This design was run with modified .lib files in place of the original ASAP7 PDK's. Gate delays, capacitances and power were changed (see the excerpt below), so these are not the results of the original ASAP7. The PDK's .lef, .gds and wire RC files are unchanged.

`src/rtl/ap_seq_if.sv`:
```
// Stream and associative-processor bus bundle for ap_seq.
// master = sequencer side, slave = environment (stream source/sink and AP array).
interface ap_seq_if #(
  parameter int WORD_SIZE = 8,
  parameter int ADDR_W    = 9
);
  logic                 s_valid;
  logic                 s_ready;
  logic [WORD_SIZE-1:0] s_data;
  logic                 m_valid;
  logic                 m_ready;
  logic [WORD_SIZE-1:0] m_data;
  logic                 m_last;
  logic [ADDR_W-1:0]    ap_addr;
  logic [WORD_SIZE-1:0] ap_data;
  logic                 ap_write_en;
  logic                 ap_read_en;
  logic                 ap_mode;
  logic                 ap_rst;
  logic                 ap_sel_internal_col;
  logic [1:0]           ap_sel_col;
  logic [2:0]           ap_cmd;
  logic [WORD_SIZE-1:0] ap_data_out;
  logic                 ap_state_irq;

  modport master (
    input  s_valid, s_data, m_ready, ap_data_out, ap_state_irq,
    output s_ready, m_valid, m_data, m_last, ap_addr, ap_data, ap_write_en,
           ap_read_en, ap_mode, ap_rst, ap_sel_internal_col, ap_sel_col, ap_cmd
  );

  modport slave (
    output s_valid, s_data, m_ready, ap_data_out, ap_state_irq,
    input  s_ready, m_valid, m_data, m_last, ap_addr, ap_data, ap_write_en,
           ap_read_en, ap_mode, ap_rst, ap_sel_internal_col, ap_sel_col, ap_cmd
  );
endinterface

```
`src/rtl/ap_seq.sv`:
```
// Job sequencer for an associative-processor column: clear, load A/B, compute, read back.
// Optional compute watchdog enabled by defining AP_SEQ_TIMEOUT_EN.
module ap_seq #(
  parameter int WORD_SIZE      = 8,
  parameter int CELL_QUANT     = 512,
  parameter int ADDR_W         = $clog2(CELL_QUANT),
  parameter int READ_LAT       = 1,
  parameter int TIMEOUT_CYCLES = 65535
) (
  input  logic        CLK100MHZ,
  input  logic        rst_n,
  input  logic        start,
  input  logic [2:0]  cmd_in,
  input  logic        bank_in,
  output logic        busy,
  output logic        done,
  output logic        error,
  ap_seq_if.master    bus
);

  localparam logic [2:0] S_IDLE    = 3'd0;
  localparam logic [2:0] S_CLEAR   = 3'd1;
  localparam logic [2:0] S_LOAD_A  = 3'd2;
  localparam logic [2:0] S_LOAD_B  = 3'd3;
  localparam logic [2:0] S_COMPUTE = 3'd4;
  localparam logic [2:0] S_READ    = 3'd5;
  localparam logic [2:0] S_FINISH  = 3'd6;
  localparam logic [ADDR_W-1:0] LAST_CELL = ADDR_W'(CELL_QUANT - 1);

  logic [2:0]                 state_q, state_d;
  logic [2:0]                 cmd_q, cmd_d;
  logic                       bank_q, bank_d;
  logic                       busy_q, busy_d;
  logic                       done_q, done_d;
  logic [ADDR_W-1:0]          cell_q, cell_d;
  logic                       rd_all_q, rd_all_d;
  logic                       rd_last_q, rd_last_d;
  logic [2:0]                 inflight_q, inflight_d;
  logic [READ_LAT-1:0]        vpipe_q, vpipe_d;
  logic [READ_LAT-1:0]        lpipe_q, lpipe_d;
  logic [3:0][WORD_SIZE-1:0]  fifo_data_q, fifo_data_d;
  logic [3:0]                 fifo_last_q, fifo_last_d;
  logic [1:0]                 wr_ptr_q, wr_ptr_d;
  logic [1:0]                 rd_ptr_q, rd_ptr_d;
  logic [2:0]                 fifo_cnt_q, fifo_cnt_d;
  logic [ADDR_W-1:0]          ap_addr_q, ap_addr_d;
  logic [WORD_SIZE-1:0]       ap_data_q, ap_data_d;
  logic                       ap_we_q, ap_we_d;
  logic                       ap_re_q, ap_re_d;
  logic                       ap_mode_q, ap_mode_d;
  logic                       ap_rst_q, ap_rst_d;
  logic                       ap_sic_q, ap_sic_d;
  logic [1:0]                 ap_sel_col_q, ap_sel_col_d;
  logic [2:0]                 ap_cmd_q, ap_cmd_d;
`ifdef AP_SEQ_TIMEOUT_EN
  localparam logic [31:0] TO_LAST = 32'(TIMEOUT_CYCLES - 1);
  logic [31:0]                to_cnt_q, to_cnt_d;
  logic                       error_q, error_d;
`endif

  logic              beat;
  logic              push;
  logic              pop;
  logic              head_last;
  logic              issue;
  logic [2:0]        free_slots;
  logic [ADDR_W-1:0] cell_next;

  assign beat       = bus.s_valid & bus.s_ready;
  assign push       = vpipe_q[READ_LAT-1];
  assign pop        = bus.m_valid & bus.m_ready;
  assign head_last  = fifo_last_q[rd_ptr_q];
  assign free_slots = 3'd4 - fifo_cnt_q;
  assign cell_next  = (cell_q == LAST_CELL) ? '0 : cell_q + ADDR_W'(1'b1);

  // Job FSM and next values of the registered AP strobes.
  always_comb begin
    state_d      = state_q;
    cmd_d        = cmd_q;
    bank_d       = bank_q;
    busy_d       = busy_q;
    done_d       = 1'b0;
    cell_d       = cell_q;
    rd_all_d     = rd_all_q;
    rd_last_d    = 1'b0;
    issue        = 1'b0;
    ap_addr_d    = '0;
    ap_data_d    = '0;
    ap_we_d      = 1'b0;
    ap_re_d      = 1'b0;
    ap_mode_d    = 1'b0;
    ap_rst_d     = 1'b0;
    ap_sel_col_d = 2'd0;
    ap_cmd_d     = 3'd0;
`ifdef AP_SEQ_TIMEOUT_EN
    to_cnt_d     = to_cnt_q;
    error_d      = error_q;
`endif
    case (state_q)
      S_IDLE: begin
        if (start) begin
          cmd_d    = cmd_in;
          bank_d   = bank_in;
          busy_d   = 1'b1;
          ap_rst_d = 1'b1;
          cell_d   = '0;
          rd_all_d = 1'b0;
          state_d  = S_CLEAR;
`ifdef AP_SEQ_TIMEOUT_EN
          error_d  = 1'b0;
`endif
        end else begin
          state_d = S_IDLE;
        end
      end
      S_CLEAR: begin
        cell_d  = '0;
        state_d = S_LOAD_A;
      end
      S_LOAD_A, S_LOAD_B: begin
        if (beat) begin
          ap_we_d      = 1'b1;
          ap_data_d    = bus.s_data;
          ap_addr_d    = cell_q;
          ap_sel_col_d = (state_q == S_LOAD_B) ? 2'd1 : 2'd0;
          cell_d       = cell_next;
          if (cell_q != LAST_CELL) begin
            state_d = state_q;
          end else if (state_q == S_LOAD_A) begin
            state_d = S_LOAD_B;
          end else begin
            state_d   = S_COMPUTE;
            ap_mode_d = 1'b1;
            ap_cmd_d  = cmd_q;
`ifdef AP_SEQ_TIMEOUT_EN
            to_cnt_d  = '0;
`endif
          end
        end else begin
          ap_we_d = 1'b0;
        end
      end
      S_COMPUTE: begin
        if (bus.ap_state_irq) begin
          state_d  = S_READ;
          cell_d   = '0;
          rd_all_d = 1'b0;
        end
`ifdef AP_SEQ_TIMEOUT_EN
        else if (to_cnt_q == TO_LAST) begin
          state_d = S_IDLE;
          busy_d  = 1'b0;
          done_d  = 1'b1;
          error_d = 1'b1;
        end
`endif
        else begin
          ap_mode_d = 1'b1;
          ap_cmd_d  = cmd_q;
`ifdef AP_SEQ_TIMEOUT_EN
          to_cnt_d  = to_cnt_q + 32'd1;
`endif
        end
      end
      S_READ: begin
        // Reads in flight already own FIFO slots, so a new read needs a slot beyond them.
        if (!rd_all_q && (free_slots > inflight_q)) begin
          issue        = 1'b1;
          ap_re_d      = 1'b1;
          ap_addr_d    = cell_q;
          ap_sel_col_d = 2'd2;
          cell_d       = cell_next;
          rd_last_d    = (cell_q == LAST_CELL);
          rd_all_d     = (cell_q == LAST_CELL);
        end else begin
          issue = 1'b0;
        end
        if (pop && head_last) begin
          state_d = S_FINISH;
        end else begin
          state_d = S_READ;
        end
      end
      S_FINISH: begin
        done_d  = 1'b1;
        busy_d  = 1'b0;
        state_d = S_IDLE;
      end
      default: begin
        busy_d  = 1'b0;
        state_d = S_IDLE;
      end
    endcase
    ap_sic_d = busy_d ? bank_d : 1'b0;
  end

  // Read-latency tracking, output FIFO and in-flight accounting.
  always_comb begin
    vpipe_d     = (vpipe_q << 1) | READ_LAT'(ap_re_q);
    lpipe_d     = (lpipe_q << 1) | READ_LAT'(rd_last_q);
    fifo_data_d = fifo_data_q;
    fifo_last_d = fifo_last_q;
    if (push) begin
      fifo_data_d[wr_ptr_q] = bus.ap_data_out;
      fifo_last_d[wr_ptr_q] = lpipe_q[READ_LAT-1];
      wr_ptr_d              = wr_ptr_q + 2'd1;
    end else begin
      wr_ptr_d = wr_ptr_q;
    end
    if (pop) begin
      rd_ptr_d = rd_ptr_q + 2'd1;
    end else begin
      rd_ptr_d = rd_ptr_q;
    end
    fifo_cnt_d = fifo_cnt_q + {2'b00, push} - {2'b00, pop};
    inflight_d = inflight_q + {2'b00, issue} - {2'b00, push};
  end

  // State registers; everything clears asynchronously on rst_n.
  always_ff @(posedge CLK100MHZ or negedge rst_n) begin
    if (!rst_n) begin
      state_q      <= S_IDLE;
      cmd_q        <= 3'd0;
      bank_q       <= 1'b0;
      busy_q       <= 1'b0;
      done_q       <= 1'b0;
      cell_q       <= '0;
      rd_all_q     <= 1'b0;
      rd_last_q    <= 1'b0;
      inflight_q   <= 3'd0;
      vpipe_q      <= '0;
      lpipe_q      <= '0;
      fifo_data_q  <= '0;
      fifo_last_q  <= 4'd0;
      wr_ptr_q     <= 2'd0;
      rd_ptr_q     <= 2'd0;
      fifo_cnt_q   <= 3'd0;
      ap_addr_q    <= '0;
      ap_data_q    <= '0;
      ap_we_q      <= 1'b0;
      ap_re_q      <= 1'b0;
      ap_mode_q    <= 1'b0;
      ap_rst_q     <= 1'b0;
      ap_sic_q     <= 1'b0;
      ap_sel_col_q <= 2'd0;
      ap_cmd_q     <= 3'd0;
    end else begin
      state_q      <= state_d;
      cmd_q        <= cmd_d;
      bank_q       <= bank_d;
      busy_q       <= busy_d;
      done_q       <= done_d;
      cell_q       <= cell_d;
      rd_all_q     <= rd_all_d;
      rd_last_q    <= rd_last_d;
      inflight_q   <= inflight_d;
      vpipe_q      <= vpipe_d;
      lpipe_q      <= lpipe_d;
      fifo_data_q  <= fifo_data_d;
      fifo_last_q  <= fifo_last_d;
      wr_ptr_q     <= wr_ptr_d;
      rd_ptr_q     <= rd_ptr_d;
      fifo_cnt_q   <= fifo_cnt_d;
      ap_addr_q    <= ap_addr_d;
      ap_data_q    <= ap_data_d;
      ap_we_q      <= ap_we_d;
      ap_re_q      <= ap_re_d;
      ap_mode_q    <= ap_mode_d;
      ap_rst_q     <= ap_rst_d;
      ap_sic_q     <= ap_sic_d;
      ap_sel_col_q <= ap_sel_col_d;
      ap_cmd_q     <= ap_cmd_d;
    end
  end

`ifdef AP_SEQ_TIMEOUT_EN
  // Compute watchdog counter and sticky error flag.
  always_ff @(posedge CLK100MHZ or negedge rst_n) begin
    if (!rst_n) begin
      to_cnt_q <= 32'd0;
      error_q  <= 1'b0;
    end else begin
      to_cnt_q <= to_cnt_d;
      error_q  <= error_d;
    end
  end
  assign error = error_q;
`else
  assign error = 1'b0;
`endif

  assign busy                    = busy_q;
  assign done                    = done_q;
  assign bus.s_ready             = (state_q == S_LOAD_A) || (state_q == S_LOAD_B);
  assign bus.m_valid             = (fifo_cnt_q != 3'd0);
  assign bus.m_data              = fifo_data_q[rd_ptr_q];
  assign bus.m_last              = bus.m_valid & head_last;
  assign bus.ap_addr             = ap_addr_q;
  assign bus.ap_data             = ap_data_q;
  assign bus.ap_write_en         = ap_we_q;
  assign bus.ap_read_en          = ap_re_q;
  assign bus.ap_mode             = ap_mode_q;
  assign bus.ap_rst              = ap_rst_q;
  assign bus.ap_sel_internal_col = ap_sic_q;
  assign bus.ap_sel_col          = ap_sel_col_q;
  assign bus.ap_cmd              = ap_cmd_q;

endmodule

```
`src/flat_wrapper.sv`:
```
// flat-port wrapper written by rule: the top's interface ports become plain ports
module ap_seq_flat 
#(
  parameter int WORD_SIZE      = 8,
  parameter int CELL_QUANT     = 512,
  parameter int ADDR_W         = $clog2(CELL_QUANT),
  parameter int READ_LAT       = 1,
  parameter int TIMEOUT_CYCLES = 65535
)
  (CLK100MHZ, rst_n, start, cmd_in, bank_in, busy, done, error, bus_s_valid, bus_s_data, bus_m_ready, bus_ap_data_out, bus_ap_state_irq, bus_s_ready, bus_m_valid, bus_m_data, bus_m_last, bus_ap_addr, bus_ap_data, bus_ap_write_en, bus_ap_read_en, bus_ap_mode, bus_ap_rst, bus_ap_sel_internal_col, bus_ap_sel_col, bus_ap_cmd);
  ap_seq_if #(.WORD_SIZE(WORD_SIZE), .ADDR_W(ADDR_W)) bus_i ();
  input  logic CLK100MHZ;
  input  logic rst_n;
  input  logic start;
  input  logic [2:0] cmd_in;
  input  logic bank_in;
  output logic busy;
  output logic done;
  output logic error;
  input wire logic [$bits(bus_i.s_valid)-1:0] bus_s_valid;
  input wire logic [$bits(bus_i.s_data)-1:0] bus_s_data;
  input wire logic [$bits(bus_i.m_ready)-1:0] bus_m_ready;
  input wire logic [$bits(bus_i.ap_data_out)-1:0] bus_ap_data_out;
  input wire logic [$bits(bus_i.ap_state_irq)-1:0] bus_ap_state_irq;
  output wire logic [$bits(bus_i.s_ready)-1:0] bus_s_ready;
  output wire logic [$bits(bus_i.m_valid)-1:0] bus_m_valid;
  output wire logic [$bits(bus_i.m_data)-1:0] bus_m_data;
  output wire logic [$bits(bus_i.m_last)-1:0] bus_m_last;
  output wire logic [$bits(bus_i.ap_addr)-1:0] bus_ap_addr;
  output wire logic [$bits(bus_i.ap_data)-1:0] bus_ap_data;
  output wire logic [$bits(bus_i.ap_write_en)-1:0] bus_ap_write_en;
  output wire logic [$bits(bus_i.ap_read_en)-1:0] bus_ap_read_en;
  output wire logic [$bits(bus_i.ap_mode)-1:0] bus_ap_mode;
  output wire logic [$bits(bus_i.ap_rst)-1:0] bus_ap_rst;
  output wire logic [$bits(bus_i.ap_sel_internal_col)-1:0] bus_ap_sel_internal_col;
  output wire logic [$bits(bus_i.ap_sel_col)-1:0] bus_ap_sel_col;
  output wire logic [$bits(bus_i.ap_cmd)-1:0] bus_ap_cmd;
  assign bus_i.s_valid = bus_s_valid;
  assign bus_i.s_data = bus_s_data;
  assign bus_i.m_ready = bus_m_ready;
  assign bus_i.ap_data_out = bus_ap_data_out;
  assign bus_i.ap_state_irq = bus_ap_state_irq;
  assign bus_s_ready = bus_i.s_ready;
  assign bus_m_valid = bus_i.m_valid;
  assign bus_m_data = bus_i.m_data;
  assign bus_m_last = bus_i.m_last;
  assign bus_ap_addr = bus_i.ap_addr;
  assign bus_ap_data = bus_i.ap_data;
  assign bus_ap_write_en = bus_i.ap_write_en;
  assign bus_ap_read_en = bus_i.ap_read_en;
  assign bus_ap_mode = bus_i.ap_mode;
  assign bus_ap_rst = bus_i.ap_rst;
  assign bus_ap_sel_internal_col = bus_i.ap_sel_internal_col;
  assign bus_ap_sel_col = bus_i.ap_sel_col;
  assign bus_ap_cmd = bus_i.ap_cmd;
  ap_seq #(.WORD_SIZE(WORD_SIZE), .CELL_QUANT(CELL_QUANT), .ADDR_W(ADDR_W), .READ_LAT(READ_LAT), .TIMEOUT_CYCLES(TIMEOUT_CYCLES)) u_core (.CLK100MHZ(CLK100MHZ), .rst_n(rst_n), .start(start), .cmd_in(cmd_in), .bank_in(bank_in), .busy(busy), .done(done), .error(error), .bus(bus_i));
endmodule
```
`config.mk`:
```
export PLATFORM = asap7
export DESIGN_NAME = ap_seq_flat
export DESIGN_NICKNAME = d
export VERILOG_FILES = /design/src/rtl/ap_seq_if.sv /design/src/rtl/ap_seq.sv /design/src/flat_wrapper.sv
export SDC_FILE = /design/constraint.sdc
export NUM_CORES = 1
export LEC_CHECK = 0
export ABC_AREA = 1
export ABC_CLOCK_PERIOD_IN_PS = 210
export BUFFER_PORTS_ARGS = -buffer_cell BUFx2_ASAP7_75t_R
export CAP_MARGIN = 15
export CORE_ASPECT_RATIO = 1.75
export CORE_MARGIN = 2
export CORE_UTILIZATION = 53
export CORNER = TC
export DETAILED_ROUTE_END_ITERATION = 7
export PLACE_DENSITY_LB_ADDON = 0.2
export SLEW_MARGIN = 20
export SYNTH_ARGS = -nofsm -noshare
export SYNTH_HDL_FRONTEND = slang
export SYNTH_SLANG_ARGS = --single-unit
export TC_NLDM_LIB_FILES = /design/modified/asap7sc7p5t_AO_RVT_TT_nldm_211120.lib /design/modified/asap7sc7p5t_INVBUF_RVT_TT_nldm_220122.lib /design/modified/asap7sc7p5t_OA_RVT_TT_nldm_211120.lib /design/modified/asap7sc7p5t_SIMPLE_RVT_TT_nldm_211120.lib /design/modified/asap7sc7p5t_SEQ_RVT_TT_nldm_220123.lib
```
`constraint.sdc`:
```
# times in ps, capacitances in fF
create_clock -name CLK100MHZ -period 210 [get_ports CLK100MHZ]
set_input_delay 42 -clock CLK100MHZ [delete_from_list [all_inputs] [get_ports CLK100MHZ]]
set_output_delay 42 -clock CLK100MHZ [all_outputs]
set_load 10 [all_outputs]
```
`asap7_excerpts/config.mk`:
```
# Some lines of asap7/config.mk
# A value set with ?= is a default, which the design's own settings replace.
export DONT_USE_CELLS          = *x1p*_ASAP7* *xp*_ASAP7*
export DONT_USE_CELLS          += SDF* ICG*
export MIN_ROUTING_LAYER       ?= M2
export MIN_CLK_ROUTING_LAYER   ?= M4
export MAX_ROUTING_LAYER       ?= M7
```
`asap7_excerpts/tech.lef`:
```
# Some lines of asap7/lef/asap7_tech_1x_201209.lef
LAYER M1
  TYPE ROUTING ;
  DIRECTION VERTICAL ;
  PITCH 0.036 ;
  WIDTH 0.018 ;
END M1
LAYER M2
  TYPE ROUTING ;
  DIRECTION HORIZONTAL ;
  WIDTH 0.018 ;
  PITCH 0.045 0.036 ;
END M2
LAYER M3
  TYPE ROUTING ;
  DIRECTION VERTICAL ;
  PITCH 0.036 ;
  WIDTH 0.018 ;
END M3
LAYER M4
  TYPE ROUTING ;
  DIRECTION HORIZONTAL ;
  PITCH 0.048 ;
  WIDTH 0.024 ;
END M4
LAYER M5
  TYPE ROUTING ;
  DIRECTION VERTICAL ;
  PITCH 0.048 ;
  WIDTH 0.024 ;
END M5
LAYER M6
  TYPE ROUTING ;
  DIRECTION HORIZONTAL ;
  PITCH 0.064 ;
  WIDTH 0.032 ;
END M6
LAYER M7
  TYPE ROUTING ;
  DIRECTION VERTICAL ;
  PITCH 0.064 ;
  WIDTH 0.032 ;
  TYPE ROUTING ;
  DIRECTION VERTICAL ;
END M7
# Some lines of asap7/lef/asap7sc7p5t_28_R_1x_220121a.lef
SITE asap7sc7p5t
  CLASS CORE ;
  SIZE 0.054 BY 0.270 ;
END asap7sc7p5t
```
`asap7_excerpts/setRC.tcl`:
```
# Some lines of asap7/setRC.tcl
# Resistance in kohm and capacitance in fF, per um of wire. Final timing uses extracted values instead.
set_layer_rc -layer M2 -resistance 4.62311E-02 -capacitance 1.84542E-01
set_layer_rc -layer M3 -resistance 3.63251E-02 -capacitance 1.53955E-01
set_layer_rc -layer M4 -resistance 2.03083E-02 -capacitance 1.89434E-01
set_layer_rc -layer M5 -resistance 1.93005E-02 -capacitance 1.71593E-01
set_layer_rc -layer M6 -resistance 1.18619E-02 -capacitance 1.76146E-01
set_layer_rc -layer M7 -resistance 1.25311E-02 -capacitance 1.47030E-01
set_wire_rc -signal -resistance 3.23151E-02 -capacitance 1.73323E-01
set_wire_rc -clock -resistance 5.13971E-02 -capacitance 1.44549E-01
```
`asap7_excerpts/modified/cells.lib`:
```
/* modified .lib (not the original values) */
/* Excerpt of the modified library that the flow read. It holds, for a selection of cell families,
   the type with the most instances after synthesis of the first run. Some cells of the worst setup
   path after layout of the first run are included. Some of that path's arcs have their delay table,
   with only the index points near the path's slews and loads. Of an arc's conditions, only those
   that set its delay on the path are kept. Further tables are examples, with their first few index
   points only. All files have the units and conditions of the first. Everything else is left out.
   */
/* /design/modified/asap7sc7p5t_AO_RVT_TT_nldm_211120.lib (modified) */
library (asap7sc7p5t_AO_RVT_TT_nldm_211120) {
  delay_model : table_lookup;
  capacitive_load_unit (1,ff);
  leakage_power_unit : "1pW";
  time_unit : "1ps";
  voltage_unit : "1V";
  input_threshold_pct_fall : 50;
  input_threshold_pct_rise : 50;
  nom_voltage : 0.7;
  output_threshold_pct_fall : 50;
  output_threshold_pct_rise : 50;
  slew_lower_threshold_pct_fall : 10;
  slew_lower_threshold_pct_rise : 10;
  slew_upper_threshold_pct_fall : 90;
  slew_upper_threshold_pct_rise : 90;
  lu_table_template (delay_template_7x7_x1) {
    variable_1 : input_net_transition;
    variable_2 : total_output_net_capacitance;
  }
  cell (AO21x1_ASAP7_75t_R) {
    area : 0.08748;
    leakage_power () {
      value : 65.5198;
    }
    pin (Y) {
      direction : output;
      function : "(A1 * A2) + (B)";
      timing () {
        related_pin : "A2";
        timing_sense : positive_unate;
        timing_type : combinational;
        cell_fall (delay_template_7x7_x1) {
          index_1 ("5, 10, 20");
          index_2 ("0.72, 1.44");
          values ( \
            "14.7415, 17.0943", \
            "15.8503, 18.206", \
            "18.2041, 20.5533" \
          );
        }
      }
      timing () {
        related_pin : "B";
        timing_sense : positive_unate;
        timing_type : combinational;
        when : "(!A1 * A2)";
        cell_fall (delay_template_7x7_x1) {
          index_1 ("5, 10");
          index_2 ("0.72, 1.44, 2.88, 5.76");
          values ( \
            "16.2318, 18.6117, 22.7198, 30.2639", \
            "17.2056, 19.5857, 23.6913, 31.2399" \
          );
        }
      }
    }
    pin (A1) {
      direction : input;
      capacitance : 0.644989;
      rise_capacitance : 0.644989;
      fall_capacitance : 0.635076;
    }
    pin (A2) {
      direction : input;
      capacitance : 0.661223;
      rise_capacitance : 0.661223;
      fall_capacitance : 0.660748;
    }
    pin (B) {
      direction : input;
      capacitance : 0.662055;
      rise_capacitance : 0.654832;
      fall_capacitance : 0.662055;
    }
  }
}
/* /design/modified/asap7sc7p5t_INVBUF_RVT_TT_nldm_220122.lib (modified) */
library (asap7sc7p5t_INVBUF_RVT_TT_nldm_211120) {
  lu_table_template (delay_template_7x7_x1) {
    variable_1 : input_net_transition;
    variable_2 : total_output_net_capacitance;
  }
  cell (BUFx2_ASAP7_75t_R) {
    area : 0.0729;
    leakage_power () {
      value : 69.5773;
    }
    pin (Y) {
      direction : output;
      function : "A";
    }
    pin (A) {
      direction : input;
      capacitance : 0.518251;
      rise_capacitance : 0.518251;
      fall_capacitance : 0.518203;
    }
  }
  cell (BUFx3_ASAP7_75t_R) {
    area : 0.08748;
    pin (Y) {
      direction : output;
      function : "A";
      timing () {
        related_pin : "A";
        timing_sense : positive_unate;
        timing_type : combinational;
        cell_fall (delay_template_7x7_x1) {
          index_1 ("10, 20, 40");
          index_2 ("5.76, 11.52, 23.04");
          values ( \
            "18.9724, 24.177, 34.081", \
            "21.8188, 26.8914, 36.7862", \
            "26.846, 32.0699, 41.8715" \
          );
        }
      }
    }
    pin (A) {
      direction : input;
      capacitance : 0.610702;
      rise_capacitance : 0.610702;
      fall_capacitance : 0.610679;
    }
  }
  cell (BUFx6f_ASAP7_75t_R) {
    area : 0.1458;
    pin (Y) {
      direction : output;
      function : "A";
      timing () {
        related_pin : "A";
        timing_sense : positive_unate;
        timing_type : combinational;
        cell_rise (delay_template_7x7_x1) {
          index_1 ("10, 20");
          index_2 ("5.76, 11.52, 23.04");
          values ( \
            "14.6924, 18.0141, 24.2124", \
            "17.2631, 20.571, 26.7638" \
          );
        }
      }
    }
    pin (A) {
      direction : input;
      capacitance : 1.16678;
      rise_capacitance : 1.16564;
      fall_capacitance : 1.16678;
    }
  }
  cell (INVx1_ASAP7_75t_R) {
    area : 0.04374;
    leakage_power () {
      value : 35.8112;
    }
    pin (Y) {
      direction : output;
      function : "!A";
      timing () {
        related_pin : "A";
        timing_sense : negative_unate;
        timing_type : combinational;
        cell_rise (delay_template_7x7_x1) {
          index_1 ("5, 10");
          index_2 ("0.72, 1.44, 2.88");
          values ( \
            "4.90408, 6.98729, 11.0586", \
            "6.17655, 8.24729, 12.2922" \
          );
        }
      }
    }
    pin (A) {
      direction : input;
      capacitance : 0.694319;
      rise_capacitance : 0.694319;
      fall_capacitance : 0.694005;
    }
  }
}
/* /design/modified/asap7sc7p5t_OA_RVT_TT_nldm_211120.lib (modified) */
library (asap7sc7p5t_OA_RVT_TT_nldm_211120) {
  lu_table_template (delay_template_7x7_x1) {
    variable_1 : input_net_transition;
    variable_2 : total_output_net_capacitance;
  }
  power_lut_template (power_template_7x7_x1) {
    variable_1 : input_transition_time;
    variable_2 : total_output_net_capacitance;
  }
  cell (OA21x2_ASAP7_75t_R) {
    area : 0.10206;
    leakage_power () {
      value : 119.141;
    }
    pin (Y) {
      direction : output;
      function : "(A1 * B) + (A2 * B)";
      timing () {
        related_pin : "A1";
        timing_sense : positive_unate;
        timing_type : combinational;
        cell_rise (delay_template_7x7_x1) {
          index_1 ("5, 10, 20");
          index_2 ("1.44, 2.88, 5.76");
          values ( \
            "12.2002, 14.3334, 18.0357", \
            "13.0799, 15.2116, 18.9094", \
            "14.9946, 17.0939, 20.7982" \
          );
        }
      }
      internal_power () {
        related_pin : "B";
        when : "(!A1 * A2)";
        rise_power (power_template_7x7_x1) {
          index_1 ("5, 10, 20");
          index_2 ("1.44, 2.88, 5.76");
          values ( \
            "0.229987, 0.241101, 0.252377", \
            "0.225084, 0.235863, 0.247427", \
            "0.219543, 0.224533, 0.237093" \
          );
        }
      }
    }
    pin (A1) {
      direction : input;
      capacitance : 0.510309;
      rise_capacitance : 0.503373;
      fall_capacitance : 0.510309;
    }
    pin (A2) {
      direction : input;
      capacitance : 0.5381;
      rise_capacitance : 0.53721;
      fall_capacitance : 0.5381;
    }
    pin (B) {
      direction : input;
      capacitance : 0.526842;
      rise_capacitance : 0.526842;
      fall_capacitance : 0.519902;
    }
  }
}
/* /design/modified/asap7sc7p5t_SIMPLE_RVT_TT_nldm_211120.lib (modified) */
library (asap7sc7p5t_SIMPLE_RVT_TT_nldm_211120) {
  lu_table_template (delay_template_7x7_x1) {
    variable_1 : input_net_transition;
    variable_2 : total_output_net_capacitance;
  }
  power_lut_template (power_template_7x7_x1) {
    variable_1 : input_transition_time;
    variable_2 : total_output_net_capacitance;
  }
  cell (AND3x1_ASAP7_75t_R) {
    area : 0.08748;
    leakage_power () {
      value : 89.6764;
    }
    pin (Y) {
      direction : output;
      function : "(A * B * C)";
      timing () {
        related_pin : "A";
        timing_sense : positive_unate;
        timing_type : combinational;
        cell_rise (delay_template_7x7_x1) {
          index_1 ("5, 10");
          index_2 ("0.72, 1.44");
          values ( \
            "20.589, 24.1445", \
            "21.8071, 25.407" \
          );
        }
      }
    }
    pin (A) {
      direction : input;
      capacitance : 0.607448;
      rise_capacitance : 0.606775;
      fall_capacitance : 0.607448;
    }
    pin (B) {
      direction : input;
      capacitance : 0.569605;
      rise_capacitance : 0.569605;
      fall_capacitance : 0.557334;
    }
    pin (C) {
      direction : input;
      capacitance : 0.568859;
      rise_capacitance : 0.568859;
      fall_capacitance : 0.555455;
    }
  }
  cell (FAx1_ASAP7_75t_R) {
    area : 0.20412;
    leakage_power () {
      value : 93.3632;
    }
    pin (CON) {
      direction : output;
      function : "(!A * !B) + (!A * !CI) + (!B * !CI)";
      timing () {
        related_pin : "A";
        timing_sense : negative_unate;
        timing_type : combinational;
        cell_rise (delay_template_7x7_x1) {
          index_1 ("5, 10, 20");
          index_2 ("0.72, 1.44, 2.88");
          values ( \
            "12.4348, 16.0824, 23.3379", \
            "13.4705, 17.153, 24.3996", \
            "15.3239, 19.0018, 26.2772" \
          );
        }
      }
    }
    pin (SN) {
      direction : output;
      function : "(A * B * !CI) + (A * !B * CI) + (!A * B * CI) + (!A * !B * !CI)";
    }
    pin (A) {
      direction : input;
      capacitance : 1.60772;
      rise_capacitance : 1.6045;
      fall_capacitance : 1.60772;
    }
    pin (B) {
      direction : input;
      capacitance : 1.7571;
      rise_capacitance : 1.75636;
      fall_capacitance : 1.7571;
    }
    pin (CI) {
      direction : input;
      capacitance : 1.31512;
      rise_capacitance : 1.31322;
      fall_capacitance : 1.31512;
    }
  }
  cell (NAND2x1_ASAP7_75t_R) {
    area : 0.08748;
    leakage_power () {
      value : 65.6896;
    }
    pin (Y) {
      direction : output;
      function : "(!A) + (!B)";
      internal_power () {
        related_pin : "B";
        rise_power (power_template_7x7_x1) {
          index_1 ("5, 10, 20");
          index_2 ("0.72, 1.44, 2.88");
          values ( \
            "0.298598, 0.310476, 0.320097", \
            "0.286851, 0.296157, 0.306922", \
            "0.27523, 0.282311, 0.293037" \
          );
        }
      }
    }
    pin (A) {
      direction : input;
      capacitance : 1.28724;
      rise_capacitance : 1.28724;
      fall_capacitance : 1.24016;
    }
    pin (B) {
      direction : input;
      capacitance : 1.28743;
      rise_capacitance : 1.2855;
      fall_capacitance : 1.28743;
    }
  }
  cell (NAND2x2_ASAP7_75t_R) {
    area : 0.1458;
    pin (Y) {
      direction : output;
      function : "(!A) + (!B)";
      timing () {
        related_pin : "A";
        timing_sense : negative_unate;
        timing_type : combinational;
        cell_rise (delay_template_7x7_x1) {
          index_1 ("10, 20");
          index_2 ("1.44, 2.88, 5.76");
          values ( \
            "12.3615, 15.4461, 21.5167", \
            "16.1155, 19.2507, 25.272" \
          );
        }
      }
    }
    pin (A) {
      direction : input;
      capacitance : 2.49866;
      rise_capacitance : 2.49866;
      fall_capacitance : 2.4018;
    }
    pin (B) {
      direction : input;
      capacitance : 2.65138;
      rise_capacitance : 2.64958;
      fall_capacitance : 2.65138;
    }
  }
  cell (NOR2x1_ASAP7_75t_R) {
    area : 0.08748;
    leakage_power () {
      value : 41.852;
    }
    pin (Y) {
      direction : output;
      function : "(!A * !B)";
      timing () {
        related_pin : "A";
        timing_sense : negative_unate;
        timing_type : combinational;
        cell_rise (delay_template_7x7_x1) {
          index_1 ("5, 10");
          index_2 ("0.72, 1.44");
          values ( \
            "5.60268, 7.29635", \
            "6.51035, 8.2174" \
          );
        }
      }
    }
    pin (A) {
      direction : input;
      capacitance : 1.2517;
      rise_capacitance : 1.20468;
      fall_capacitance : 1.2517;
    }
    pin (B) {
      direction : input;
      capacitance : 1.27147;
      rise_capacitance : 1.27147;
      fall_capacitance : 1.26839;
    }
  }
  cell (OR3x1_ASAP7_75t_R) {
    area : 0.08748;
    leakage_power () {
      value : 47.4175;
    }
    pin (Y) {
      direction : output;
      function : "(A) + (B) + (C)";
      timing () {
        related_pin : "A";
        timing_sense : positive_unate;
        timing_type : combinational;
        cell_rise (delay_template_7x7_x1) {
          index_1 ("5, 10, 20");
          index_2 ("0.72, 1.44");
          values ( \
            "7.18454, 8.8371", \
            "8.08942, 9.73885", \
            "9.64192, 11.2953" \
          );
        }
      }
    }
    pin (A) {
      direction : input;
      capacitance : 0.550103;
      rise_capacitance : 0.550103;
      fall_capacitance : 0.548153;
    }
    pin (B) {
      direction : input;
      capacitance : 0.514348;
      rise_capacitance : 0.503821;
      fall_capacitance : 0.514348;
    }
    pin (C) {
      direction : input;
      capacitance : 0.514614;
      rise_capacitance : 0.503105;
      fall_capacitance : 0.514614;
    }
  }
  cell (TIEHIx1_ASAP7_75t_R) {
    area : 0.04374;
    leakage_power () {
      value : 0.403343;
    }
    pin (H) {
      direction : output;
      function : "1";
    }
  }
  cell (XOR2x2_ASAP7_75t_R) {
    area : 0.16038;
    leakage_power () {
      value : 150.756;
    }
    pin (Y) {
      direction : output;
      function : "(A * !B) + (!A * B)";
      timing () {
        related_pin : "A";
        timing_sense : positive_unate;
        timing_type : combinational;
        when : "!B";
        cell_rise (delay_template_7x7_x1) {
          index_1 ("5, 10");
          index_2 ("1.44, 2.88, 5.76");
          values ( \
            "13.6624, 15.9795, 19.9506", \
            "14.3779, 16.6934, 20.6644" \
          );
        }
      }
    }
    pin (A) {
      direction : input;
      capacitance : 1.00371;
      rise_capacitance : 0.91467;
      fall_capacitance : 1.00371;
    }
    pin (B) {
      direction : input;
      capacitance : 1.05951;
      rise_capacitance : 1.05951;
      fall_capacitance : 1.05113;
    }
  }
}
/* /design/modified/asap7sc7p5t_SEQ_RVT_TT_nldm_220123.lib (modified) */
library (asap7sc7p5t_SEQ_RVT_TT_nldm_220123) {
  lu_table_template (delay_template_7x7) {
    variable_1 : input_net_transition;
    variable_2 : total_output_net_capacitance;
  }
  power_lut_template (passive_power_template_7x1) {
    variable_1 : input_transition_time;
  }
  cell (DFFASRHQNx1_ASAP7_75t_R) {
    area : 0.37908;
    leakage_power () {
      value : 248.157;
    }
    pin (QN) {
      direction : output;
      function : "IQN";
      timing () {
        related_pin : "CLK";
        timing_sense : non_unate;
        timing_type : rising_edge;
        cell_fall (delay_template_7x7) {
          index_1 ("10, 20, 40");
          index_2 ("1.44, 2.88, 5.76");
          values ( \
            "42.4991, 48.9512, 58.4859", \
            "44.884, 51.3374, 60.8738", \
            "48.9061, 55.3615, 64.9007" \
          );
        }
      }
    }
    pin (CLK) {
      direction : input;
      capacitance : 0.573995;
      rise_capacitance : 0.573995;
      fall_capacitance : 0.571759;
      internal_power () {
        when : "(!D * !RESETN * !SETN * !QN)";
        rise_power (passive_power_template_7x1) {
          index_1 ("5, 10");
          values ( \
            "0.234972, 0.232415" \
          );
        }
      }
    }
    pin (D) {
      direction : input;
      capacitance : 0.696482;
      rise_capacitance : 0.696482;
      fall_capacitance : 0.692856;
    }
    pin (RESETN) {
      direction : input;
      capacitance : 0.91734;
      rise_capacitance : 0.91734;
      fall_capacitance : 0.914282;
    }
    pin (SETN) {
      direction : input;
      capacitance : 1.33852;
      rise_capacitance : 1.33578;
      fall_capacitance : 1.33852;
    }
    ff (IQN,IQNN) {
      clear : "!SETN";
      clocked_on : "CLK";
      next_state : "!D";
      preset : "!RESETN";
    }
  }
}
```
(results with the modified .lib)
Word level (Yosys, flattened, before mapping)
Cells that the tools add are included.
{ "word_totals": {"ram_bits": 0, "reg_bits": 95, "mem_bits_ro": 0, "input_bits": 26, "latchBits": 0, "n_memories": 0, "output_inout_bits": 41} }
{ "classes": {"n_reduce_logical": 15, "div": 0, "addsub": 8, "mux": 60, "bitwise_logic": 3, "order_cmp": 4, "n_shift": 0, "n_eq_ne": 13, "multipliers": 0} }
{ "ops": {"columns": ["cell", "n"], "rows": [
  ["$mux W9", 7],
  ["$pmux W9 S5", 1],
  ["$bwmux W32", 1],
  ["$mux W8", 4],
  ["$mux W1", 24],
  ["$mux W3", 8],
  ["$pmux W9 S2", 1],
  ["$bmux W8 S2", 1],
  ["$demux W8 S2", 1],
  ["$pmux W3 S5", 1],
  ["$add A9 B1 Y9 const B", 1],
  ["$eq A3 B3 Y1 const B", 3],
  ["$eq A9 B9 Y1 const B", 1],
  ["$ne A9 B9 Y1 const B", 1],
  ["$add A3 B1 Y3", 2],
  ["$eq A3 B2 Y1 const B", 2],
  ["$lt A2 B3 Y1 const B", 2],
  ["$mux W2", 3],
  ["$ne A2 B2 Y1 const B", 3],
  ["$pmux W3 S2", 1],
  ["$reduce_bool A3 Y1", 2],
  ["$sub A3 B1 Y3", 2],
  ["$reduce_and A5 Y1", 1],
  ["$reduce_bool A5 Y1", 1],
  ["22 further kinds", 29]
]} }

Logic depth before layout (Yosys ltp)
Gate-level depths: netlist of the first run.
{ "depth": {"word_depth": 7, "ltp_mapped": 11, "ltp_nobuf": 9} }

Worst setup path before layout of the first run
OpenSTA, ideal clock, no wires.
{ "synth_timing": {"path_type": "flip-flop to output port", "start": "register u_core.rd_ptr_q[1]", "end": "output bus_m_data[6]", "arrival_time_ps": 182.4, "path_slack_ps": -14.4, "path_stages_with_launch": 7, "required_time_ps": 168.0, "n_path_buf": 2, "cell_sequence": "DFFASRHQNx1 BUFx2 INVx2 BUFx3 AO21x1 AO21x1 NAND2x1"} }
{ "synth_between": {"elab_chain_cells": 2} }
{ "synth_rtl": {"columns": ["item", "line", "rtl"], "rows": [
  ["start, declared", "ap_seq.sv:44", "logic [1:0] rd_ptr_q, rd_ptr_d;"],
  ["start signal, assigned", "ap_seq.sv:262", "rd_ptr_q <= rd_ptr_d;"],
  ["$bmux W8 S2", "ap_seq.sv:296", "assign bus.m_data = fifo_data_q[rd_ptr_q];"],
  ["$mux W8 (implied by the code)", "ap_seq.sv:296", null],
  ["end, declared", "flat_wrapper.sv:27", "output wire logic [$bits(bus_i.m_data)-1:0] bus_m_data;"]
]} }
Every way passes these cells. The select of a mux whose other input is x is not followed.

Worst setup path in the final report of the first run
{ "layout_timing": {"start": "register u_core.rd_ptr_q[1]", "end": "output bus_m_data[3]"} }
Same word-level chain as after synthesis.

Use of the excerpt's cells after synthesis of the first run
{ "synth_cell_usage": {"columns": ["cell", "n", "total_area_um2"], "rows": [
  ["DFFASRHQNx1", 94, 35.634],
  ["INVx1", 69, 3.018],
  ["NAND2x1", 55, 4.811],
  ["AO21x1", 45, 3.937],
  ["OA21x2", 41, 4.184],
  ["NOR2x1", 21, 1.837],
  ["BUFx2", 21, 1.531],
  ["OR3x1", 16, 1.400],
  ["XOR2x2", 9, 1.443],
  ["AND3x1", 9, 0.787],
  ["BUFx6f", 3, 0.437],
  ["FAx1", 2, 0.408],
  ["BUFx3", 2, 0.175],
  ["TIEHIx1", 1, 0.044],
  ["other types (18)", 78, 8.675],
  ["total", 466, 68.322]
]} }

Slew, load and delay along the final worst setup path of the first run
Extracted parasitics: loads include the wires, and delays are computed at the effective capacitance, not at the whole load.
{ "layout_launch": {"path_type": "flip-flop to output port", "launch_clk_at_ps": 50.1} }
{ "layout_arcs": {"columns": ["cell", "arc", "edges", "input_wire_delay_ps", "input_slew_ps", "load_fF", "arc_delay_ps"], "rows": [
  ["DFFASRHQNx1", "CLK to QN", "rise to fall", 0.0, 24.6, 3.42, 54.0],
  ["BUFx3", "A to Y", "fall to fall", 0.3, 30.3, 6.79, 25.0],
  ["AO21x1", "A2 to Y", "fall to fall", 0.2, 16.5, 0.72, 17.4],
  ["AO21x1", "B to Y", "fall to fall", 0.0, 7.7, 2.53, 22.1],
  ["NAND2x2", "A to Y", "fall to rise", 0.2, 17.5, 1.21, 14.7],
  ["BUFx6f", "A to Y", "rise to rise", 0.1, 14.3, 10.17, 17.8]
]} }
{ "layout_capture": {"arrival_time_ps": 202.9, "required_time_ps": 168.0, "path_slack_ps": -34.9} }

(results with the modified .lib)
==> results.ini, run 1 <==
[sta]
skew_ps=4.680
post-route-period-util=1.166
worst_slack_ps=-34.85
min_period_ps=244.9
max_clock_freq_ghz=4.084
grt_setup_unrepaired=yes
finalMaxSlewViolations=0
finalHoldViolations=0
tns_ps=-296.9
tightest_slew_ps=122.4
worst_slew_margin_rel=0.6174
setup_viol=9

[critical_path]
path_delay_family=flip-flops
crit_path_end_kind=output pin
startpoint_type=flop
crit_path_cell_trace=BUFx3 > AO21x1 > AO21x1 > NAND2x2 > BUFx6f
reg2reg_from=u_core.fifo_cnt_q[1]$_DFF_PN0_
cp_slowest_stage_delay_ps=54
required_ps=168
r2r-end=u_core.fifo_cnt_q[2]$_DFF_PN0_
cp_max_fo=7
cpMostUsedCell=AO21x1
rrSetupSlack_ps=5
worstPathArrival_ps=203
path_buf_inv=2
reg2reg_depth=8
critPathKind=flop to output pin
slowest_stage=DFFASRHQNx1

[logic_synthesis]
yosysSeqAreaShare=0.5216
synth.distinct_cells=32
yosys.area.top_type=DFFASRHQNx1
synth_comb_area_leader=compound AO/OA/AOI/OAI gates
ys_warn_count=1
synth_compound_area_frac=0.1906
syn_inst=466
synth_top_area_share=0.5216
synth-simple-area-share=0.1682
synthTopCellsByArea=DFFASRHQNx1 52%, NAND2x1 7.0%, OA21x2 6.1%, AO21x1 5.8%, OAI21x1 5.6%
synthesis.area_um2=68.32
synthAdderAreaFrac=0.005975
syn_area_per_cell_um2=0.1466
synth_xor_area_frac=0.02582
synth-seq-cells=94

[clock_tree]
clock_path_buffers=2
clockRootBuffer=BUFx4
clk_pin_slew_worst_paths_ps=25
clk_latency_ps=53
clock-sinks=94
tritoncts=done
htreeDepth=3
numCtsBuffers=9

[finish]
drive_gt1_frac=0.3354
fin_util=0.6850
areaGrowthSynthToFinish_pct=26.23
antenna_cells=0
nFillCells=689
fin_nets=676
mostFrequentLayoutCells=94 x DFFASRHQNx1, 94 x TIEHIx1, 69 x INVx1, 57 x BUFx2, 47 x NAND2x1

[hold_path]
hold_path.class=input pin to async pin

[placement]
gp_congestion=0.5473
preCtsSetupSlack_ps=5.137
portBuffers=65
dp_hpwl_mm=1.004

[drt]
firstDrtPassIters=2
final_antenna_net_count=0
via_per_inst=5.923
route.vias.total=4519
routed_wirelength_mm=1.332
drt_iter0_markers=77
wl_per_cell_um=1.746
drc=0

[job]
cap_violations=0

[die]
ios=67
start_util=0.5427
row_count=55
die_x_um=12.58
dieArea_um2=239.3
coreArea_um2=125.9
dieHeight_um=19.02

[status]
violations=setup timing
status=finished with violations

[power_and_ir_drop]
power_switching_w=0.0009358
powerDensity_nw_per_um2=26530
intPower_w=0.001352
leakagePower_nw=41.01
swShare=0.4091
pwr-share-clk=0.207
pwr-share-comb=0.557
ir_drop_uv=8998
seq_power_share=0.235

[global_routing]
grt_pass1_wl_mm=2.160
globalRouteOverflowTotal=0
track_usage=0.06851
first_global_vias=4450
grt_max_degree=36

[synthesized netlist by cell type]
cell type     n
AND2x2        8
AND2x4        1
AND3x1        9
AND3x2        1
AND3x4        1
AO21x1       45
AOI211x1      1
AOI21x1       5
BUFx2        21
BUFx3         2
BUFx6f        3
DFFASRHQNx1  94
FAx1          2
INVx1        69
INVx2         5
INVx3         4
INVx4         2
NAND2x1      55
NAND3x1       2
NOR2x1       21
NOR2x2        4
OA21x2       41
OAI21x1      33
OAI22x1       2
OR2x2         1
OR3x1        16
OR3x2         1
OR4x1         4
TIEHIx1       1
TIELOx1       1
XNOR2x2       2
XOR2x2        9
[flip-flops by register name, summed over array words and instances, names as in the netlist, 2 cells and up]
name	flops
u_core.bus.ap_addr	9
u_core.bus.ap_cmd	3
u_core.bus.ap_data	8
u_core.cell_q	9
u_core.cmd_q	3
u_core.fifo_cnt_q	3
u_core.fifo_data_q	32
u_core.fifo_last_q	4
u_core.inflight_q	3
u_core.rd_ptr_q	2
u_core.state_q	3
u_core.wr_ptr_q	2
[worst max-delay path by stage]
stage	start	end	slack (ps)	cells past startpoint
after detailed placement	u_core.rd_ptr_q[1]$_DFFE_PN0P_	bus_m_data[1]	5	5
final	u_core.rd_ptr_q[1]$_DFFE_PN0P_	bus_m_data[3]	-35	5
after global placement	u_core.rd_ptr_q[1]$_DFFE_PN0P_	bus_m_data[2]	7	5
after CTS	u_core.rd_ptr_q[1]$_DFFE_PN0P_	bus_m_data[3]	-36	5
after global routing	u_core.rd_ptr_q[1]$_DFFE_PN0P_	bus_m_data[3]	-42	5
after floorplan	u_core.rd_ptr_q[1]$_DFFE_PN0P_	bus_m_data[6]	-0.6	6
[cell type report]
| cell class | count | area, µm² | share of cell area |
|---|---|---|---|
| sequential | 94 | 35.63 | 0.4132 |
| multi-input combinational | 264 | 27.35 | 0.3172 |
| timing repair buffer | 103 | 9.025 | 0.1046 |
| tie | 95 | 4.155 | 0.04818 |
| inverter | 80 | 3.864 | 0.04480 |
| tap | 110 | 3.208 | 0.03719 |
| clock buffer | 13 | 2.377 | 0.02756 |
| clock inverter | 3 | 0.5249 | 0.006086 |
| timing repair inverter | 1 | 0.1021 | 0.001183 |
[metal layers]
metal  GRT usage  share of wire  wire [µm]
M2        0.1161           0.30        396
M3        0.1702           0.61        806
M4       0.01854          0.060         80
M5       0.02304          0.036         48
M6             0              0          0
M7             0              0          0
[cell families after synthesis]
logic type,Yosys count
AOI/OAI and AO/OA,127
buffers and inverters,106
xor gates and xnor gates,11
and+or+nand+nor,124
adders and majority gates,2
other,2
DFF,94
[metrics by stage]
step | std cells | cell area, µm² | hold WS, ps | total power [W]
3_3_place_gp | 729 | 80.69 | 32.95 | 0.001649
4_1_cts | 759 | 85.91 | 0.04891 | 0.002285
2_1_floorplan | 559 | 72.86 | 26.97 | 0.001494
3_5_place_dp | 729 | 80.69 | 33.52 | 0.001663
6_report | 763 | 86.24 | 2.014 | 0.002288
5_1_grt | 763 | 86.24 | 0.3189 | 0.002352
[what timing repair did]
action	in CTS	in global routing
gates resized for setup	48	2
endpoints found under the hold margin	1	3
setup buffers	13	1
pin swaps	0	2
setup endpoints to repair	11	11
gates cloned	2	0
hold buffers	1	3
[power by group through the flow]
| stage | combinational (W) | sequential [W] | clock, W |
|---|---|---|---|
| after floorplan | 0.000957 | 0.000537 | 0 |
| after global placement | 0.00110 | 0.000554 | 0 |
| after detailed placement | 0.00111 | 0.000556 | 0 |
| after CTS | 0.00127 | 0.000538 | 0.000476 |
| after global routing | 0.00131 | 0.000546 | 0.000492 |
| final | 0.00127 | 0.000539 | 0.000474 |
[worst reg2reg max path, stage delays in order (launching register included)]
cell,delay [ps]
DFFASRHQNx1,45
BUFx3,16
INVx2,5
OR3x2,24
AND3x4,26
AO21x2,23
NAND2x1,19
FAx1,16
XNOR2x2,19
(Power assumes the default switching activity.)
==> inputs of run 2 (changes only) <==
--- a/config.mk
+++ b/config.mk
@@ -9,7 +9,7 @@
 export ABC_CLOCK_PERIOD_IN_PS = 210
 export BUFFER_PORTS_ARGS = -buffer_cell BUFx2_ASAP7_75t_R
 export CAP_MARGIN = 15
-export CORE_ASPECT_RATIO = 1.75
+export CORE_ASPECT_RATIO = 0.5
 export CORE_MARGIN = 2
 export CORE_UTILIZATION = 53
 export CORNER = TC
(results with the modified .lib)
==> run 2 against run 1 <==
Net effect: the run still ends with setup timing unresolved; via count shrank 1.4%; final cell count down 6.9%; clock skew up 0.40 ps; sequential share of layout area up 1.1 points; global-route usage is 0.45 points lower.
==> results.ini, run 2 (synthesis gave the netlist of run 1 again) <==
[placement]
preCtsSetupSlack_ps=5.166  ; was 5.137 ps
portBuffers=65  ; unchanged
dp_hpwl_um=904.7  ; was 1.004 mm
gp_congestion=0.5452  ; was 0.5473

[sta]
max_clock_freq_ghz=4.080  ; was 4.084 GHz
hold_slack_ps=5.202  ; was 2.014 ps
finalHoldViolations=0  ; unchanged
finalMaxSlewViolations=0  ; unchanged
worst_slew_margin_rel=0.6467  ; was 0.6174
post-route-period-util=1.167  ; was 1.166
worst_slack_ps=-35.09  ; was -34.85 ps
min_period_ps=245.1  ; was 244.9 ps
tightest_slew_ps=113.1  ; was 122.4 ps
skew_ps=5.084  ; was 4.680 ps
grt_setup_unrepaired=yes  ; unchanged
setup_viol=9  ; unchanged

[power_and_ir_drop]
swShare=0.4183  ; was 0.4091
seq_power_share=0.246  ; was 0.235
powerDensity_nw_per_um2=26050  ; was 26,530 nW/µm²
pwr-share-clk=0.165  ; was 0.207
ir_drop_uv=15380  ; was 8998 µV
power_switching_w=0.0009147  ; was 0.0009358 W
intPower_w=0.001272  ; was 0.001352 W
leakagePower_nw=40.45  ; was 41.01 nW
pwr-share-comb=0.589  ; was 0.557

[drt]
final_antenna_net_count=0  ; unchanged
via_per_inst=6.273  ; was 5.923
firstDrtPassIters=4  ; was 2
route.vias.total=4454  ; was 4,519
wl_per_cell_um=1.761  ; was 1.746 µm
drc=0  ; unchanged
routed_wirelength_mm=1.250  ; was 1.332 mm
drt_iter0_markers=100  ; was 77

[critical_path]
cp_max_fo=8  ; was 7
crit_path_end_kind=output pin  ; unchanged
reg2reg_from=u_core.fifo_cnt_q[1]$_DFF_PN0_  ; unchanged
required_ps=168  ; about the same
worstPathArrival_ps=203  ; about the same
rrSetupSlack_ps=7  ; was 5 ps
crit_path_start=u_core.rd_ptr_q[1]$_DFFE_PN0P_  ; unchanged
reg2reg_depth=10  ; was 8
critPathKind=flop to output pin  ; unchanged
r2r-end=u_core.inflight_q[2]$_DFF_PN0_  ; was u_core.fifo_cnt_q[2]$_DFF_PN0_
critPathCapture=bus_m_data[1]  ; was bus_m_data[3]
startpoint_type=flop  ; unchanged

[clock_tree]
numCtsBuffers=9  ; unchanged
clk_pin_slew_worst_paths_ps=25  ; about the same
clock_path_buffers=2  ; unchanged
htreeDepth=3  ; unchanged
clock-sinks=94  ; unchanged
tritoncts=done  ; unchanged
clockRootBuffer=BUFx4  ; unchanged
clk_latency_ps=52  ; was 53 ps

[hold_path]
hold_path.class=input pin to flop  ; was input pin to async pin

[finish]
nFillCells=673  ; was 689
drive_gt1_frac=0.3390  ; was 0.3354
antenna_cells=0  ; unchanged
regMostFlops=u_core.fifo_data_q  ; unchanged
fin_nets=676  ; unchanged
largest_reg_flops=32  ; unchanged
mostFrequentLayoutCells=94 x DFFASRHQNx1, 94 x TIEHIx1, 67 x INVx1, 58 x BUFx2, 46 x NAND2x1  ; was 94 x DFFASRHQNx1, 94 x TIEHIx1, 69 x INVx1, 57 x BUFx2, 47 x NAND2x1
areaGrowthSynthToFinish_pct=22.83  ; was 26.23%

[global_routing]
grt_pass1_wl_mm=2.057  ; was 2.160 mm
first_global_vias=4186  ; was 4,450
grt_max_degree=31  ; was 36
globalRouteOverflowTotal=0  ; unchanged
track_usage=0.06400  ; was 0.06851

[die]
dieHeight_um=12.03  ; was 19.02 µm
dieArea_um2=241.2  ; was 239.3 µm²
die_x_um=20.06  ; was 12.58 µm
coreArea_um2=125.2  ; was 125.9 µm²
start_util=0.5459  ; was 0.5427
row_count=29  ; was 55
ios=67  ; unchanged

[job]
cap_violations=0  ; unchanged

[status]
violations=setup timing  ; unchanged
status=finished with violations  ; unchanged

## run 2: cell types whose count changed in the layout (fill, tap and decap cells not counted), sizes merged
cell,delta
BUF,-1
CKINVDC,-1
INV,+1
## run 2: cell type report
class                      instances  area (µm²)  area share
clock buffer                      12       1.589     0.01894
clock inverter                     3      0.2333    0.002780
inverter                          80       3.820     0.04552
multi-input combinational        264       27.41      0.3266
sequential                        94       35.63      0.4246
tap                               58       1.691     0.02015
tie                               95       4.155     0.04951
timing repair buffer             103       9.331      0.1112
timing repair inverter             1     0.05832   0.0006949
## run 2: worst min path at each step
stage                     slack, ps                           endpoint  depth (start not counted)                     start
final                             5  u_core.fifo_data_q[3]$_DFFE_PN0P_                          2        bus_ap_data_out[3]
after global routing              2    u_core.bus.ap_data[2]$_DFF_PN0_                          2             bus_s_data[2]
after global placement           33           u_core.lpipe_q$_DFF_PN0_                          1  u_core.lpipe_d$_DFF_PN0_
after detailed placement         33           u_core.lpipe_q$_DFF_PN0_                          1  u_core.lpipe_d$_DFF_PN0_
after floorplan                  27            u_core.bank_q$_DFF_PN0_                          0                     rst_n
after CTS                       0.5        u_core.cmd_q[1]$_DFFE_PN0P_                          2                 cmd_in[1]
## run 2: routing by layer
layer  share of wire  vias up  wire, µm  GRT usage
M7                 0        -         0          0
M1                 -     1725         -          -
M2              0.38     2447       472     0.1411
M6                 0        0         0          0
M4             0.078       54        98    0.02129
M5             0.040        0        50    0.02138
M3              0.50      228       629     0.1282
## run 2: through the flow
stage | utilization | setup TNS, ps | area [µm²] | instances | total power (W)
after floorplan | - | -0.5791 | 72.86 | 559 | 0.001494
final | 0.6706 | -305.9 | 83.92 | 710 | 0.002187
after global placement | 0.6298 | 0 | 78.82 | 673 | 0.001642
after global routing | 0.6706 | -360.6 | 83.92 | 710 | 0.002262
after CTS | 0.6655 | -307.4 | 83.30 | 704 | 0.002181
after detailed placement | 0.6298 | 0 | 78.82 | 673 | 0.001653
## run 2: worst max-delay path, cell delays in order (launching register included)
cell and delay [ps]:
DFFASRHQNx1 48, BUFx6f 19, BUFx12f 14, AO21x1 16
AO21x2 23, NAND2x2 11, BUFx6f 18
## run 2: power groups by stage
stage / sequential [W] / clock [W] / combinational (W)
after global routing: 0.000545 / 0.000384 / 0.00133
after CTS: 0.000538 / 0.000365 / 0.00128
after floorplan: 0.000537 / 0 / 0.000957
after detailed placement: 0.000558 / 0 / 0.00110
after global placement: 0.000556 / 0 / 0.00109
final: 0.000538 / 0.000361 / 0.00129
## run 2: timing repair
| item | 4_1_cts | 5_1_grt |
|---|---|---|
| hold buffers | 1 | 4 |
| pin swaps | 8 | 4 |
| gates resized for setup | 48 | 5 |
| hold endpoints to repair | 1 | 4 |
| setup buffers | 14 | 3 |
| gates cloned | 2 | 0 |
| endpoints found under the setup margin | 11 | 12 |
